--- src/rtl/alu_md_control_if.sv ---
// Request/response bus between the EX stage and alu_md_control.
// The master side issues decode fields, operands and in_valid and takes results.
// The slave side (alu_md_control) returns the ALU op, the M-op result and the status flags.
interface alu_md_control_if #(
    parameter int XLEN     = 32,
    parameter int ALU_OP_W = 4
);
    logic [1:0]          ALUOp;
    logic [4:0]          instr;
    logic [XLEN-1:0]     rs1;
    logic [XLEN-1:0]     rs2;
    logic                in_valid;
    logic                in_ready;
    logic                out_valid;
    logic                out_ready;
    logic [ALU_OP_W-1:0] ALU_Operation;
    logic                md_sel;
    logic [XLEN-1:0]     result;
    logic                busy;

    modport master (
        output ALUOp, instr, rs1, rs2, in_valid, out_ready,
        input  in_ready, out_valid, ALU_Operation, md_sel, result, busy
    );

    modport slave (
        input  ALUOp, instr, rs1, rs2, in_valid, out_ready,
        output in_ready, out_valid, ALU_Operation, md_sel, result, busy
    );
endinterface

--- src/rtl/alu_md_control.sv ---
// alu_md_control: RV32I ALU-op decoder plus an iterative RV32M (MUL/DIV/REM) sequencer.
// The decoder is purely combinational. The sequencer runs one radix-2 step per cycle:
// shift-add for multiply and restoring division for divide, both on magnitudes,
// with the sign fixed up on the final step.
// Optional macro FLUSH_EN adds a flush input that returns the sequencer to IDLE.
//
// state | meaning
// ------+-------------------------------------------------------------
// IDLE  | ready for a request; in_ready=1
// CALC  | iterating, one step per cycle, XLEN steps in total
// DONE  | result valid, held until out_ready
module alu_md_control #(
    parameter int XLEN     = 32,
    parameter int ALU_OP_W = 4
) (
    input  logic clk,
    input  logic n_rst,
`ifdef FLUSH_EN
    input  logic flush,
`endif
    alu_md_control_if.slave bus
);

    localparam int CNT_W = $clog2(XLEN + 1);

    localparam logic [ALU_OP_W-1:0] OP_AND  = ALU_OP_W'(4'b0000);
    localparam logic [ALU_OP_W-1:0] OP_OR   = ALU_OP_W'(4'b0001);
    localparam logic [ALU_OP_W-1:0] OP_ADD  = ALU_OP_W'(4'b0010);
    localparam logic [ALU_OP_W-1:0] OP_XOR  = ALU_OP_W'(4'b0011);
    localparam logic [ALU_OP_W-1:0] OP_SLL  = ALU_OP_W'(4'b0100);
    localparam logic [ALU_OP_W-1:0] OP_SRL  = ALU_OP_W'(4'b0101);
    localparam logic [ALU_OP_W-1:0] OP_SUB  = ALU_OP_W'(4'b0110);
    localparam logic [ALU_OP_W-1:0] OP_SRA  = ALU_OP_W'(4'b0111);
    localparam logic [ALU_OP_W-1:0] OP_SLT  = ALU_OP_W'(4'b1000);
    localparam logic [ALU_OP_W-1:0] OP_SLTU = ALU_OP_W'(4'b1001);

    localparam logic [XLEN-1:0] MIN_VAL = {1'b1, {(XLEN-1){1'b0}}};

    typedef enum logic [1:0] {
        S_IDLE = 2'd0,
        S_CALC = 2'd1,
        S_DONE = 2'd2
    } state_t;

    state_t              state, state_nxt;
    logic [CNT_W-1:0]    count_q;
    logic [2:0]          op_q;
    logic                s1_q, s2_q;
    logic [2*XLEN-1:0]   acc_q;
    logic [XLEN-1:0]     opnd_q;
    logic [XLEN-1:0]     result_q;

    logic [2:0]          funct3;
    logic                i30;
    logic                md_sel_c;
    logic [ALU_OP_W-1:0] alu_op;
    logic                accept;
    logic                flush_c;
    logic                last_step;

`ifdef FLUSH_EN
    assign flush_c = flush;
`else
    assign flush_c = 1'b0;
`endif

    assign funct3   = bus.instr[2:0];
    assign i30      = bus.instr[4];
    assign md_sel_c = (bus.ALUOp == 2'b10) & bus.instr[3];

    // Main-ALU operation decode; M-ops report ADD since the ALU result is unused.
    always_comb begin
        alu_op = OP_ADD;
        case (bus.ALUOp)
            2'b00: alu_op = OP_ADD;
            2'b01: alu_op = OP_SUB;
            default: begin
                case (funct3)
                    3'b000: alu_op = ((bus.ALUOp == 2'b10) && i30) ? OP_SUB : OP_ADD;
                    3'b001: alu_op = OP_SLL;
                    3'b010: alu_op = OP_SLT;
                    3'b011: alu_op = OP_SLTU;
                    3'b100: alu_op = OP_XOR;
                    3'b101: alu_op = i30 ? OP_SRA : OP_SRL;
                    3'b110: alu_op = OP_OR;
                    default: alu_op = OP_AND;
                endcase
            end
        endcase
        if (md_sel_c) begin
            alu_op = OP_ADD;
        end
    end

    assign bus.ALU_Operation = alu_op;
    assign bus.md_sel        = md_sel_c;

    assign accept    = bus.in_valid & (state == S_IDLE) & md_sel_c;
    assign last_step = (count_q == CNT_W'(XLEN - 1));

    // Operand conditioning at accept: signedness per op, magnitudes, fast-path detection.
    logic            sgn1_en, sgn2_en;
    logic            neg1, neg2;
    logic [XLEN-1:0] mag1, mag2;
    logic            is_div, div_zero, div_ovf, fast;
    logic [XLEN-1:0] fast_res;

    // Decide per-op operand signedness and precompute divide corner cases.
    always_comb begin
        sgn1_en = 1'b0;
        sgn2_en = 1'b0;
        case (funct3)
            3'b000, 3'b001, 3'b100, 3'b110: begin
                sgn1_en = 1'b1;
                sgn2_en = 1'b1;
            end
            3'b010: sgn1_en = 1'b1;
            default: begin
                sgn1_en = 1'b0;
                sgn2_en = 1'b0;
            end
        endcase
        neg1     = sgn1_en & bus.rs1[XLEN-1];
        neg2     = sgn2_en & bus.rs2[XLEN-1];
        mag1     = neg1 ? -bus.rs1 : bus.rs1;
        mag2     = neg2 ? -bus.rs2 : bus.rs2;
        is_div   = funct3[2];
        div_zero = is_div & (bus.rs2 == '0);
        div_ovf  = is_div & ~funct3[0] & (bus.rs1 == MIN_VAL) & (bus.rs2 == '1);
        fast     = div_zero | div_ovf;
        fast_res = '0;
        if (div_zero) begin
            fast_res = funct3[1] ? bus.rs1 : '1;
        end else if (div_ovf) begin
            fast_res = funct3[1] ? '0 : MIN_VAL;
        end
    end

    // One radix-2 step and the sign-corrected result of the final step.
    logic [XLEN-1:0]   acc_hi, acc_lo;
    logic [XLEN:0]     mul_sum, div_sh, div_diff;
    logic              div_ge;
    logic [2*XLEN-1:0] acc_step, prod_fix;
    logic [XLEN-1:0]   quo_fix, rem_fix;
    logic [XLEN-1:0]   fin_res;

    // The borrow out of the trial subtraction decides each quotient bit.
    always_comb begin
        acc_hi   = acc_q[2*XLEN-1:XLEN];
        acc_lo   = acc_q[XLEN-1:0];
        mul_sum  = {1'b0, acc_hi} + (acc_lo[0] ? {1'b0, opnd_q} : '0);
        div_sh   = {acc_hi, acc_lo[XLEN-1]};
        div_diff = div_sh - {1'b0, opnd_q};
        div_ge   = ~div_diff[XLEN];
        if (op_q[2]) begin
            acc_step = {(div_ge ? div_diff[XLEN-1:0] : div_sh[XLEN-1:0]),
                        acc_lo[XLEN-2:0], div_ge};
        end else begin
            acc_step = {mul_sum, acc_lo[XLEN-1:1]};
        end
        prod_fix = (s1_q ^ s2_q) ? -acc_step : acc_step;
        quo_fix  = (s1_q ^ s2_q) ? -acc_step[XLEN-1:0] : acc_step[XLEN-1:0];
        rem_fix  = s1_q ? -acc_step[2*XLEN-1:XLEN] : acc_step[2*XLEN-1:XLEN];
        case (op_q)
            3'b000:          fin_res = prod_fix[XLEN-1:0];
            3'b001, 3'b010,
            3'b011:          fin_res = prod_fix[2*XLEN-1:XLEN];
            3'b100, 3'b101:  fin_res = quo_fix;
            default:         fin_res = rem_fix;
        endcase
    end

    // State register.
    always_ff @(posedge clk or negedge n_rst) begin
        if (!n_rst) begin
            state <= S_IDLE;
        end else begin
            state <= state_nxt;
        end
    end

    // Next-state logic; flush overrides everything, including a same-cycle accept.
    always_comb begin
        state_nxt = state;
        case (state)
            S_IDLE: if (accept) state_nxt = fast ? S_DONE : S_CALC;
            S_CALC: if (last_step) state_nxt = S_DONE;
            S_DONE: if (bus.out_ready) state_nxt = S_IDLE;
            default: state_nxt = S_IDLE;
        endcase
        if (flush_c) begin
            state_nxt = S_IDLE;
        end
    end

    // Datapath: latch magnitudes/signs on accept, step in CALC, capture the result.
    always_ff @(posedge clk or negedge n_rst) begin
        if (!n_rst) begin
            count_q  <= '0;
            op_q     <= '0;
            s1_q     <= 1'b0;
            s2_q     <= 1'b0;
            acc_q    <= '0;
            opnd_q   <= '0;
            result_q <= '0;
        end else if (flush_c) begin
            count_q <= '0;
        end else begin
            case (state)
                S_IDLE: begin
                    if (accept) begin
                        op_q    <= funct3;
                        s1_q    <= neg1;
                        s2_q    <= neg2;
                        count_q <= '0;
                        if (is_div) begin
                            acc_q  <= {{XLEN{1'b0}}, mag1};
                            opnd_q <= mag2;
                        end else begin
                            acc_q  <= {{XLEN{1'b0}}, mag2};
                            opnd_q <= mag1;
                        end
                        if (fast) begin
                            result_q <= fast_res;
                        end
                    end
                end
                S_CALC: begin
                    acc_q   <= acc_step;
                    count_q <= count_q + CNT_W'(1);
                    if (last_step) begin
                        result_q <= fin_res;
                    end
                end
                default: ;
            endcase
        end
    end

    assign bus.in_ready  = (state == S_IDLE);
    assign bus.out_valid = (state == S_DONE);
    assign bus.busy      = (state != S_IDLE);
    assign bus.result    = result_q;

endmodule
--- src/flat_wrapper.sv ---
// flat-port wrapper written by rule: the top's interface ports become plain ports
module alu_md_control_flat 
#(
    parameter int XLEN     = 32,
    parameter int ALU_OP_W = 4
)
  (clk, n_rst, bus_ALUOp, bus_instr, bus_rs1, bus_rs2, bus_in_valid, bus_out_ready, bus_in_ready, bus_out_valid, bus_ALU_Operation, bus_md_sel, bus_result, bus_busy);
  alu_md_control_if #(.XLEN(XLEN), .ALU_OP_W(ALU_OP_W)) bus_i ();
  input  logic clk;
  input  logic n_rst;
  input wire logic [$bits(bus_i.ALUOp)-1:0] bus_ALUOp;
  input wire logic [$bits(bus_i.instr)-1:0] bus_instr;
  input wire logic [$bits(bus_i.rs1)-1:0] bus_rs1;
  input wire logic [$bits(bus_i.rs2)-1:0] bus_rs2;
  input wire logic [$bits(bus_i.in_valid)-1:0] bus_in_valid;
  input wire logic [$bits(bus_i.out_ready)-1:0] bus_out_ready;
  output wire logic [$bits(bus_i.in_ready)-1:0] bus_in_ready;
  output wire logic [$bits(bus_i.out_valid)-1:0] bus_out_valid;
  output wire logic [$bits(bus_i.ALU_Operation)-1:0] bus_ALU_Operation;
  output wire logic [$bits(bus_i.md_sel)-1:0] bus_md_sel;
  output wire logic [$bits(bus_i.result)-1:0] bus_result;
  output wire logic [$bits(bus_i.busy)-1:0] bus_busy;
  assign bus_i.ALUOp = bus_ALUOp;
  assign bus_i.instr = bus_instr;
  assign bus_i.rs1 = bus_rs1;
  assign bus_i.rs2 = bus_rs2;
  assign bus_i.in_valid = bus_in_valid;
  assign bus_i.out_ready = bus_out_ready;
  assign bus_in_ready = bus_i.in_ready;
  assign bus_out_valid = bus_i.out_valid;
  assign bus_ALU_Operation = bus_i.ALU_Operation;
  assign bus_md_sel = bus_i.md_sel;
  assign bus_result = bus_i.result;
  assign bus_busy = bus_i.busy;
  alu_md_control #(.XLEN(XLEN), .ALU_OP_W(ALU_OP_W)) u_core (.clk(clk), .n_rst(n_rst), .bus(bus_i));
endmodule
--- config.mk ---
export PLATFORM = asap7
export DESIGN_NAME = alu_md_control_flat
export DESIGN_NICKNAME = d
export VERILOG_FILES = /design/src/rtl/alu_md_control_if.sv /design/src/rtl/alu_md_control.sv /design/src/flat_wrapper.sv
export SDC_FILE = /design/constraint.sdc
export NUM_CORES = 1
export LEC_CHECK = 0
export BUFFER_PORTS_ARGS = -buffer_cell BUFx2_ASAP7_75t_R
export CAP_MARGIN = 20
export CELL_PAD_IN_SITES_DETAIL_PLACEMENT = 0
export CELL_PAD_IN_SITES_GLOBAL_PLACEMENT = 2
export CORE_MARGIN = 2.5
export CORE_UTILIZATION = 45
export CORNER = TC
export CTS_BUF_LIST = BUFx2_ASAP7_75t_R BUFx4_ASAP7_75t_R BUFx8_ASAP7_75t_R
export DETAILED_ROUTE_END_ITERATION = 7
export GPL_TIMING_DRIVEN = 1
export PLACE_DENSITY = 0.95
export SLEW_MARGIN = 15
export SYNTH_ARGS = -nofsm -noshare
export SYNTH_HDL_FRONTEND = slang
export SYNTH_SLANG_ARGS = --single-unit
export TNS_END_PERCENT = 10
--- constraint.sdc ---
# times in ps, capacitances in fF
create_clock -name clk -period 2270 [get_ports clk]
set_input_delay 227 -clock clk [delete_from_list [all_inputs] [get_ports clk]]
set_output_delay 227 -clock clk [all_outputs]
set_load 2 [all_outputs]
==> results of run 1 <==
-- power by group through the flow --
stage	registers, mW	clock network (mW)	logic, mW
floorplan	0.130	0	1.00
global placement	0.185	0	1.07
detailed placement	0.186	0	1.08
CTS	0.184	0.0661	1.08
global route	0.189	0.0686	1.12
finish	0.186	0.0658	1.09
-- cell usage in the layout (no fill, tap or decap), types with 105 or more instances in the layout --
cell	instances
AO21x1	255
XNOR2x2	220
INVx1	172
AND2x2	172
OA21x2	149
NAND2x1	144
DFFASRHQNx1	141
TIEHIx1	141
BUFx2	112
AND3x1	105
-- metrics by stage --
| stage | total power, mW | hold slack [ps] | utilization | instances | worst slack (ps) |
|---|---|---|---|---|---|
| after floorplan | 1.13 | 54.8 | - | 2687 | 1433 |
| after global placement | 1.25 | 57.7 | 0.467 | 2851 | 1314 |
| after detailed placement | 1.26 | 58.6 | 0.467 | 2851 | 1306 |
| after CTS | 1.33 | 58.1 | 0.475 | 2882 | 1367 |
| after global routing | 1.38 | 58.5 | 0.476 | 2884 | 1331 |
| final | 1.35 | 57.1 | 0.476 | 2884 | 1347 |
-- critical path, delay by kind of cell, from the launching register on --
family | cells | cell delay, ps
simple gates | 7 | 315
compound gates | 6 | 173
buf+inv | 2 | 188
xor+xnor | 1 | 35
flops | 1 | 120
-- path summary, 6_finish.rpt --
kind | depth (start not counted) | slack, ps | endpoint
min | 1 | 57 | u_core.bus.result[25]
max | 16 | 1347 | u_core.bus.result[30]
max in group asynchronous | 2 | 1961 | u_core.op_q[1]
min in group asynchronous | 1 | 167 | u_core.opnd_q[21]
min reg2reg | 1 | 57 | u_core.bus.result[25]
max reg2reg | 16 | 1347 | u_core.bus.result[30]
-- cells by family (layout without fill, tap and decap cells) --
group / after synthesis / count (layout)
simple gates: 874 / 874
compound gates: 857 / 857
buf+inv: 381 / 337
xor+xnor: 260 / 260
flops: 141 / 141
fa+ha+maj: 33 / 33
other cells: 1 / 141
-- final cells by class --
cell class,instances,area share
multi-input cells,2024,0.722
flip-flops and latches,141,0.166
repair buffers,133,0.0316
inverters,173,0.0235
well taps,241,0.0218
tie cells,141,0.0191
clock buffers,17,0.00921
clock inverters,14,0.00750
-- per-layer routing --
layer / vias to the layer above / part of all wire / global-route usage
M7: - / 0 / 0
M5: 4 / 0.036 / 0.0311
M4: 235 / 0.13 / 0.0361
M2: 15153 / 0.35 / 0.272
M1: 9322 / - / -
M6: 2 / 0 / 0
M3: 2358 / 0.48 / 0.235
-- sequential cells by signal (all words and copies together) (netlist names) --
name               cells
u_core.acc_q          64
u_core.bus.result     32
u_core.count_q         6
u_core.op_q            3
u_core.opnd_q         32
u_core.s1_q            1
u_core.s2_q            1
u_core.state           2
==> metrics.txt, run 1 <==
outcome completed; first-pass GRT wire length 14.1 mm; Rows 96; clock sinks 141; Seq/Total Area, Yosys 0.173; combinational share of power 0.813; Final Cell Area 323 um2; XOR/XNOR share of the synthesized area 0.135; number of gates resized after CTS 0; endpoints failing setup 0; CP max-delay cell DFFASRHQNx1; DR WL M4 1.34 mm; Min-Delay Path Class flop to flop; internal power 0.674 mW; worst r2r src u_core.acc_q[0]; clk buf depth 2; CP endpoint kind flop; Distinct cells, synth 43; DR vias 27074; Placed Area 317 um2; # H-tree levels 4; syn_area_per_cell 0.122 um2; wl on M2 3.49 mm; crit path launch type flop; Power Density 4170 mW/mm2; clock slew at reported path FFs 20 ps; HP Start u_core.bus.result[25]; max cap viols 0; Clock Power Share 0.049; Critical Path RT 2328 ps; most common library cells after synthesis AO21x1 (255), XNOR2x2 (220), BUFx2 (189); DRC Markers 0; Worst Setup SP u_core.acc_q[0]; Hold Buf Count CTS 0; slew margin rel. 0.201; sw frac 0.499; Most used DFF post-synth DFFASRHQNx1; skew final 13.0 ps; CTS tree done; Max rail drop VDD 1.47 mV; Worst EP arrival 981 ps; num ports 115; worst-margin pin slew 256 ps; Post-synth ARST share 1.00; Clock Latency Late Sink 77 ps; fmax 1.08 GHz; RSZ-0062 raised after global routing false; sequential power share 0.138; CP max stage delay 120 ps; Clk Tree Root Cell BUFx8; die area 976 um2; Total Wirelength 10.0 mm; area grow syn2layout 4.26%; Final TNS setup 0 ps; Netlist Area Pre-Place 310 um2; number of synthesized register bits 141; Fin. Hold Viols 0; DR WL/cell 3.47 um; starting density of the core 0.456; share of layout cells above drive strength 1 0.403; CORE AREA 679 um2; grt total ovfl 0; Storage cell area 53.5 um2; pin count of the biggest net entering global routing 78; PortBufs 114; Die Ht 31.2 um; setup bufs post-CTS 0; FILL cells 3683; Post-Syn Instances 2547; crit-path max FO 71; yosys warns 1; fin nets 2708; synth top area cells DFFASRHQNx1 (17%), XNOR2x2 (11%), AO21x1 (7.2%), OA21x2 (4.9%), AND2x2 (4.9%); vias in the first global route 22598; vias per cell 9.39; post-detail-place hpwl 7.80 mm; cell taking the most area after synthesis DFFASRHQNx1; TritonRoute pass-1 iters 4; First DRT Iteration DRCs 770; Net Switching 0.672 mW; P_leak 239 nW; n_diodes 0; post-synthesis adder-cell area fraction 0.0145; min Tclk post-route 923 ps; number of buffers created by CTS 17; GP Congestion 0.635; die extent in x 31.2 um; final period utilization 0.407; Worst Path Class, Setup flop to flop; Synth top area share 0.173; count leader, synth AO21x1; GRT Util Overall 0.118; multi-input logic area 233 um2; cell chain of the critical path BUFx3, BUFx3, OR5x1, AND3x1, AO21x1, AO21x1, AND4x1, OR4x1, AND4x1, OA21x2, AND5x1, AND5x1, OA21x2, XNOR2x2, AOI221x1, OA22x2; DRT antenna net count 0; Simple-Gate Fraction of Synth Area 0.266; DR WL M3 4.82 mm; Slew Viols, Final 0; complex-gate fraction of the synthesized area 0.337; largest family of logic cells by synthesized area compound AO/OA/AOI/OAI gates
No activity file was read; power rests on OpenSTA's default activity.
==> inputs of run 2 (changes only) <==
CORE_UTILIZATION = 38   (was 45)
PLACE_DENSITY = 0.89   (was 0.95)
clock period = 760 ps   (was 2270 ps; I/O delays follow)
==> run 2 against run 1 <==
Net effect: largest cell class unchanged; critical path depth increased by 1; worst hold slack got worse by 46 ps; total power increased to 3.1 times the previous value; flip-flop and latch count unchanged; clock power increased to 3.0 times the previous value; register-to-register slack got worse by 1300 ps; non-clock buffer count increased by 94; combinational power increased to 3.2 times the previous value; largest power group unchanged; final cell count increased by 4.0%; count of clock-buffer cells in the layout increased by 1; setup slack got worse by 1300 ps.
==> metrics.txt, run 2 (synthesis gave the netlist of run 1 again) <==
wl on M2 3.65 mm (was 3.49 mm); clk buf depth 2 (unchanged); FILL cells 4045 (was 3683); DR vias 27381 (was 27074); Clock Power Share 0.048 (was 0.049); First DRT Iteration DRCs 745 (was 770); DRC Markers 0 (unchanged); Rows 104 (was 96); Worst Path Class, Setup flop to flop (unchanged); pin count of the biggest net entering global routing 97 (was 78); # H-tree levels 4 (unchanged); CP max-delay cell DFFASRHQNx1 (unchanged); CTS tree done (unchanged); clock slew at reported path FFs 20 ps (about the same); Slew Viols, Final 0 (unchanged); number of buffers created by CTS 17 (unchanged); crit-path max FO 42 (was 71); most common cell after layout, fill and taps aside AO21x1 (unchanged); dpl cells 2967 (was 2851); Clock Latency Late Sink 75 ps (was 77 ps); RR Endpoint u_core.bus.result[30] (unchanged); multi-input logic area 233 um2 (unchanged); sw frac 0.495 (was 0.499); CP endpoint kind flop (unchanged); Worst EP arrival 800 ps (was 981 ps); setup bufs post-CTS 0 (unchanged); skew final 9.01 ps (was 13.0 ps); worst-margin pin slew 235 ps (was 256 ps); Hold Buf Count CTS 0 (unchanged); first-pass GRT wire length 14.8 mm (was 14.1 mm); Non-Filler Instances 2999 (was 2884); Die Ht 33.5 um (was 31.2 um); Critical Path RT 816 ps (was 2328 ps); fin nets 2802 (was 2708); FF-to-FF path depth 17 (was 16); Worst Setup SP u_core.acc_q[0] (unchanged); GRT Util Overall 0.108 (was 0.118); P_leak 252 nW (was 239 nW); endpoints failing setup 0 (unchanged); starting density of the core 0.388 (was 0.456); share of layout cells above drive strength 1 0.424 (was 0.403); grt total ovfl 0 (unchanged); TritonRoute pass-1 iters 5 (was 4); Net Switching 2.06 mW (was 0.672 mW); final period utilization 0.980 (was 0.407); number of gates resized after CTS 0 (unchanged); crit path launch type flop (unchanged); area grow syn2layout 7.31% (was 4.26%); total power 4.16 mW (was 1.35 mW); Storage cell area 53.5 um2 (unchanged); GP Congestion 0.629 (was 0.635); commonest non-fill, non-tap cells in the layout AO21x1 (255), XNOR2x2 (220), INVx1 (172), AND2x2 (172), OA21x2 (149) (unchanged); Clk Tree Root Cell BUFx8 (unchanged); Power Density 12500 mW/mm2 (was 4170 mW/mm2); DR WL M4 1.40 mm (was 1.34 mm); setup slack after placement 16.3 ps (was 1306 ps); max reg flops 64 (unchanged); max cap viols 0 (unchanged); Fin. Hold Viols 0 (unchanged); Min-Delay Path Class input pin to asynchronous set/reset pin (was flop to flop); cell chain of the critical path BUFx6f, BUFx10, BUFx6f, OR5x1, AO32x1, AO21x1, OA21x2, OA211x2, OA211x2, XNOR2x2, AO21x1, AND2x2, AND5x1, OA21x2, XNOR2x2, AOI221x1, OA22x2 (was BUFx3, BUFx3, OR5x1, AND3x1, AO21x1, AO21x1, AND4x1, OR4x1, AND4x1, OA21x2, AND5x1, AND5x1, OA21x2, XNOR2x2, AOI221x1, OA22x2); internal power 2.10 mW (was 0.674 mW); uppermost layer routed M6; die extent in x 33.5 um (was 31.2 um); vias per cell 9.13 (was 9.39); Final TNS setup 0 ps (unchanged); worst r2r src u_core.acc_q[0] (unchanged); Total Wirelength 10.5 mm (was 10.0 mm); PortBufs 114 (unchanged); DR WL/cell 3.50 um (was 3.47 um); n_diodes 0 (unchanged); RSZ-0062 raised after global routing false (unchanged); clock sinks 141 (unchanged); DR WL M3 5.04 mm (was 4.82 mm); num ports 115 (unchanged); fmax 1.34 GHz (was 1.08 GHz); final setup margin 15.2 ps (was 1347 ps); outcome completed (unchanged); post-detail-place hpwl 8.31 mm (was 7.80 mm); sequential power share 0.103 (was 0.138); vias in the first global route 23082 (was 22598); DRT antenna net count 0 (unchanged); die area 0.00113 mm2 (was 976 um2); CP max stage delay 91 ps (was 120 ps); Largest Register u_core.acc_q (unchanged); register-to-register path setup slack 15 ps (was 1347 ps); combinational share of power 0.849 (was 0.813); min Tclk post-route 745 ps (was 923 ps); slew margin rel. 0.266 (was 0.201); Max rail drop VDD 3.67 mV (was 1.47 mV); CORE AREA 799 um2 (was 679 um2)
==> run 2: cell count changes in the layout (fill, tap and decap cells not counted), moves of 2 or more <==
cell / delta
BUFx10: +2
INVx3: -2
INVx5: +2
INVx4: +3
BUFx6f: +6
BUFx3: +86
==> run 2: worst max-delay path: cells and delay by family (launching register included) <==
family / cells / cell delay (ps)
AOI/OAI and AO/OA: 9 / 272
xor gates and xnor gates: 2 / 68
buffers and inverters: 3 / 114
DFF: 1 / 91
and+or+nand+nor: 3 / 143
==> run 2: cell type report <==
class                   instances  area share
repair buffers                227      0.0572
well taps                     261      0.0229
clock inverters                14     0.00728
tie cells                     141      0.0186
multi-input cells            2024       0.701
inverters                     173      0.0229
flip-flops and latches        141       0.161
clock buffers                  18     0.00917
==> run 2: power by group through the flow <==
stage / Clock (mW) / Combinational [mW] / Sequential, mW
floorplan: 0 / 3.00 / 0.389
global placement: 0 / 3.45 / 0.432
detailed placement: 0 / 3.47 / 0.434
CTS: 0.199 / 3.48 / 0.428
global route: 0.206 / 3.62 / 0.436
finish: 0.199 / 3.53 / 0.430
==> run 2: metrics by stage <==
| step | hold WS [ps] | util | area (um2) |
|---|---|---|---|
| 6_report | 11.1 | 0.416 | 332 |
| 5_1_grt | 7.45 | 0.416 | 332 |
| 4_1_cts | 4.52 | 0.416 | 332 |
| 3_5_place_dp | 59.0 | 0.409 | 327 |
| 3_3_place_gp | 57.2 | 0.409 | 327 |
| 2_1_floorplan | 54.8 | - | 316 |
==> run 2: routing by layer <==
layer / GRT usage / up-vias
M1: - / 9511
M2: 0.241 / 15377
M3: 0.215 / 2253
M4: 0.0392 / 234
M5: 0.0290 / 6
M6: 0.00115 / 0
M7: 0 / -
==> run 2: how the worst max path moves through the flow <==
stage | to | slack [ps] | cells after the start
6_report | u_core.bus.result[30] | 15 | 17
5_1_grt | u_core.bus.result[31] | 1 | 16
4_1_cts | u_core.bus.result[30] | 25 | 17
3_5_place_dp | u_core.bus.result[29] | 16 | 17
3_3_place_gp | u_core.bus.result[21] | 23 | 17
2_1_floorplan | u_core.bus.result[28] | 4 | 23
==> inputs of run 3 (changes only) <==
ABC_AREA = 1   (was not set)
CORE_UTILIZATION = 37   (was 38)
PLACE_DENSITY = 0.88   (was 0.89)
==> run 3 against run 2 <==
Net effect: synthesized cell count up 18%; global-route usage down 0.13 points; cell area up 7.6%; fmax up 3.1%; first-iteration DRC count down 30%; count of clock-buffer cells in the layout down 1; area after synthesis up 8.8%; core utilization down 2.0 points; critical path depth up 3; clock skew up 0.17 ps; critical path type unchanged.
==> metrics.txt, run 3 <==
number of gates resized after CTS 0 (unchanged); Die Ht 35.2 um (was 33.5 um); Final TNS setup 0 ps (unchanged); setup bufs post-CTS 0 (unchanged); gr busiest metal M2 (unchanged); # H-tree levels 4 (unchanged); Fin. Hold Viols 0 (unchanged); max cap viols 0 (unchanged); Clk Tree Root Cell BUFx8 (unchanged); CORE AREA 903 um2 (was 799 um2); endpoints failing setup 0 (unchanged); number of synthesized register bits 141 (unchanged); Netlist Area Pre-Place 337 um2 (was 310 um2); Largest Register u_core.acc_q (unchanged); DR vias 27997 (was 27381); Most used DFF post-synth DFFASRHQNx1 (unchanged); Seq/Total Area, Yosys 0.159 (was 0.173); worst-margin pin slew 263 ps (was 235 ps); Min-Delay Path Class input pin to asynchronous set/reset pin (unchanged); crit-path max FO 6 (was 42); M3 GRT Util 0.218 (was 0.215); n_diodes 0 (unchanged); clk buf depth 2 (unchanged); die area 0.00124 mm2 (was 0.00113 mm2); M2 Use GR 0.242 (was 0.241); fmax 1.38 GHz (was 1.34 GHz); DR WL/cell 3.25 um (was 3.50 um); most used cell, CP AOI21x1; CP max stage delay 87 ps (was 91 ps); min Tclk post-route 722 ps (was 745 ps); num ports 115 (unchanged); worst hold margin 23.8 ps (was 11.1 ps); Worst Path Class, Setup flop to flop (unchanged); crit path launch type flop (unchanged); most common library cells after synthesis NOR2x1 (378), NAND2x1 (376), AOI21x1 (364) (was AO21x1 (255), XNOR2x2 (220), BUFx2 (189)); clock slew at reported path FFs 22 ps (was 20 ps); First DRT Iteration DRCs 520 (was 745); clock sinks 141 (unchanged); starting density of the core 0.373 (was 0.388); wl on M2 4.18 mm (was 3.65 mm); vias in the first global route 23795 (was 23082); DR WL M4 1.42 mm (was 1.40 mm); Critical Path RT 811 ps (was 816 ps); DR WL M3 5.49 mm (was 5.04 mm); fin nets 3260 (was 2802); DRC Markers 0 (unchanged); CP endpoint kind flop (unchanged); synth top area cells DFFASRHQNx1 (16%), AOI21x1 (13%), NOR2x1 (9.8%), NAND2x1 (9.8%), OAI21x1 (9.0%) (was DFFASRHQNx1 (17%), XNOR2x2 (11%), AO21x1 (7.2%), OA21x2 (4.9%), AND2x2 (4.9%)); FILL cells 4895 (was 4045); die extent in x 35.2 um (was 33.5 um); Clock Latency Late Sink 74 ps (was 75 ps); first-pass GRT wire length 15.9 mm (was 14.8 mm); share of layout cells above drive strength 1 0.227 (was 0.424); slew margin rel. 0.179 (was 0.266); number of buffers created by CTS 17 (unchanged); outcome completed (unchanged); Worst Path Buf+Inv 1 (was 3); Distinct cells, synth 46 (was 43); post-layout util 0.396 (was 0.416); vias per cell 8.06 (was 9.13); max reg flops 64 (unchanged); CP top delay family simple AND/OR/NAND/NOR gates (was compound AO/OA/AOI/OAI gates); cell taking the most area after synthesis DFFASRHQNx1 (unchanged); Total Wirelength 11.3 mm (was 10.5 mm); grt total ovfl 0 (unchanged); skew final 9.18 ps (was 9.01 ps); Placed Area 351 um2 (was 327 um2); final period utilization 0.950 (was 0.980); RSZ-0062 raised after global routing false (unchanged); post-detail-place hpwl 9.29 mm (was 8.31 mm); area grow syn2layout 6.15% (was 7.31%); Final Cell Area 358 um2 (was 332 um2); M4 GRT Util 0.0419 (was 0.0392); Worst EP arrival 774 ps (was 800 ps); Slew Viols, Final 0 (unchanged); GRT Util Overall 0.107 (was 0.108); most common cell after layout, fill and taps aside NOR2x1 (was AO21x1); DRT antenna net count 0 (unchanged); pin count of the biggest net entering global routing 100 (was 97); Hold Buf Count CTS 0 (unchanged); Rows 111 (was 104); cell chain of the critical path INVx1, NAND2x1, FAx1, NAND3x1, AOI21x1, AOI21x1, NOR2x1, NOR2x1, AND2x2, NOR3x1, AOI21x1, NOR2x1, NAND2x2, NOR2x1, NAND2x1, OAI21x1, OR2x2, AOI21x1, OAI21x1, AOI21x1 (was BUFx6f, BUFx10, BUFx6f, OR5x1, AO32x1, AO21x1, OA21x2, OA211x2, OA211x2, XNOR2x2, AO21x1, AND2x2, AND5x1, OA21x2, XNOR2x2, AOI221x1, OA22x2); TritonRoute pass-1 iters 5 (unchanged); count leader, synth NOR2x1 (was AO21x1); CP max-delay cell DFFASRHQNx1 (unchanged); Synth top area share 0.159 (was 0.173); CTS tree done (unchanged); syn_area_per_cell 0.112 um2 (was 0.122 um2); yosys warns 1 (unchanged); PortBufs 114 (unchanged); commonest non-fill, non-tap cells in the layout NOR2x1 (378), NAND2x1 (376), AOI21x1 (364), INVx1 (347), OAI21x1 (260) (was AO21x1 (255), XNOR2x2 (220), INVx1 (172), AND2x2 (172), OA21x2 (149)); Post-Syn Instances 3008 (was 2547); Post-synth ARST share 1.00 (unchanged); GP Congestion 0.638 (was 0.629)
run 3: worst paths after layout:
| path | cells after the start | slack [ps] | to | from |
|---|---|---|---|---|
| hold / removal | 1 | 24 | u_core.bus.result[8] | n_rst |
| hold reg to reg | 1 | 56 | u_core.count_q[2] | u_core.count_q[2] |
| setup / recovery | 20 | 38 | u_core.bus.result[25] | u_core.acc_q[32] |
| setup reg to reg | 20 | 38 | u_core.bus.result[25] | u_core.acc_q[32] |
| min in group clk | 2 | 31 | u_core.op_q[0] | bus_instr[0] |
| max in group asynchronous | 2 | 536 | u_core.acc_q[44] | n_rst |
run 3: logic make-up after synthesis:
family	count (synthesis)	synth area share
fa+ha+maj	2	0.00121
buf+inv	520	0.0876
simple gates	1136	0.318
compound gates	991	0.330
xor+xnor	217	0.104
flops	141	0.159
other cells	1	0.000130
run 3: metrics by stage:
| stage | setup WS (ps) | instances |
|---|---|---|
| floorplan | 130 | 3148 |
| global placement | 52.0 | 3439 |
| detailed placement | 47.7 | 3439 |
| CTS | 49.3 | 3471 |
| global route | 18.3 | 3474 |
| finish | 37.7 | 3474 |
run 3: layer usage:
| metal | vias to the layer above | part of all wire |
|---|---|---|
| M6 | 0 | 0 |
| M1 | 10076 | - |
| M4 | 122 | 0.13 |
| M7 | - | 0 |
| M2 | 15925 | 0.37 |
| M5 | 0 | 0.018 |
| M3 | 1874 | 0.49 |
run 3: final cells by class:
cell class / count / area [um2] / area share
tie: 141 / 6.17 / 0.0172
clock buffer: 17 / 2.97 / 0.00831
timing repair buffer: 162 / 13.9 / 0.0388
clock inverter: 15 / 2.39 / 0.00668
tap: 278 / 8.11 / 0.0227
multi-input combinational: 2346 / 254 / 0.710
inverter: 374 / 16.8 / 0.0469
sequential: 141 / 53.5 / 0.149
Power of run 3 is left out: the tool's default activity adds up to more than one toggle a clock period on the data nets, which glitch-free logic cannot reach.
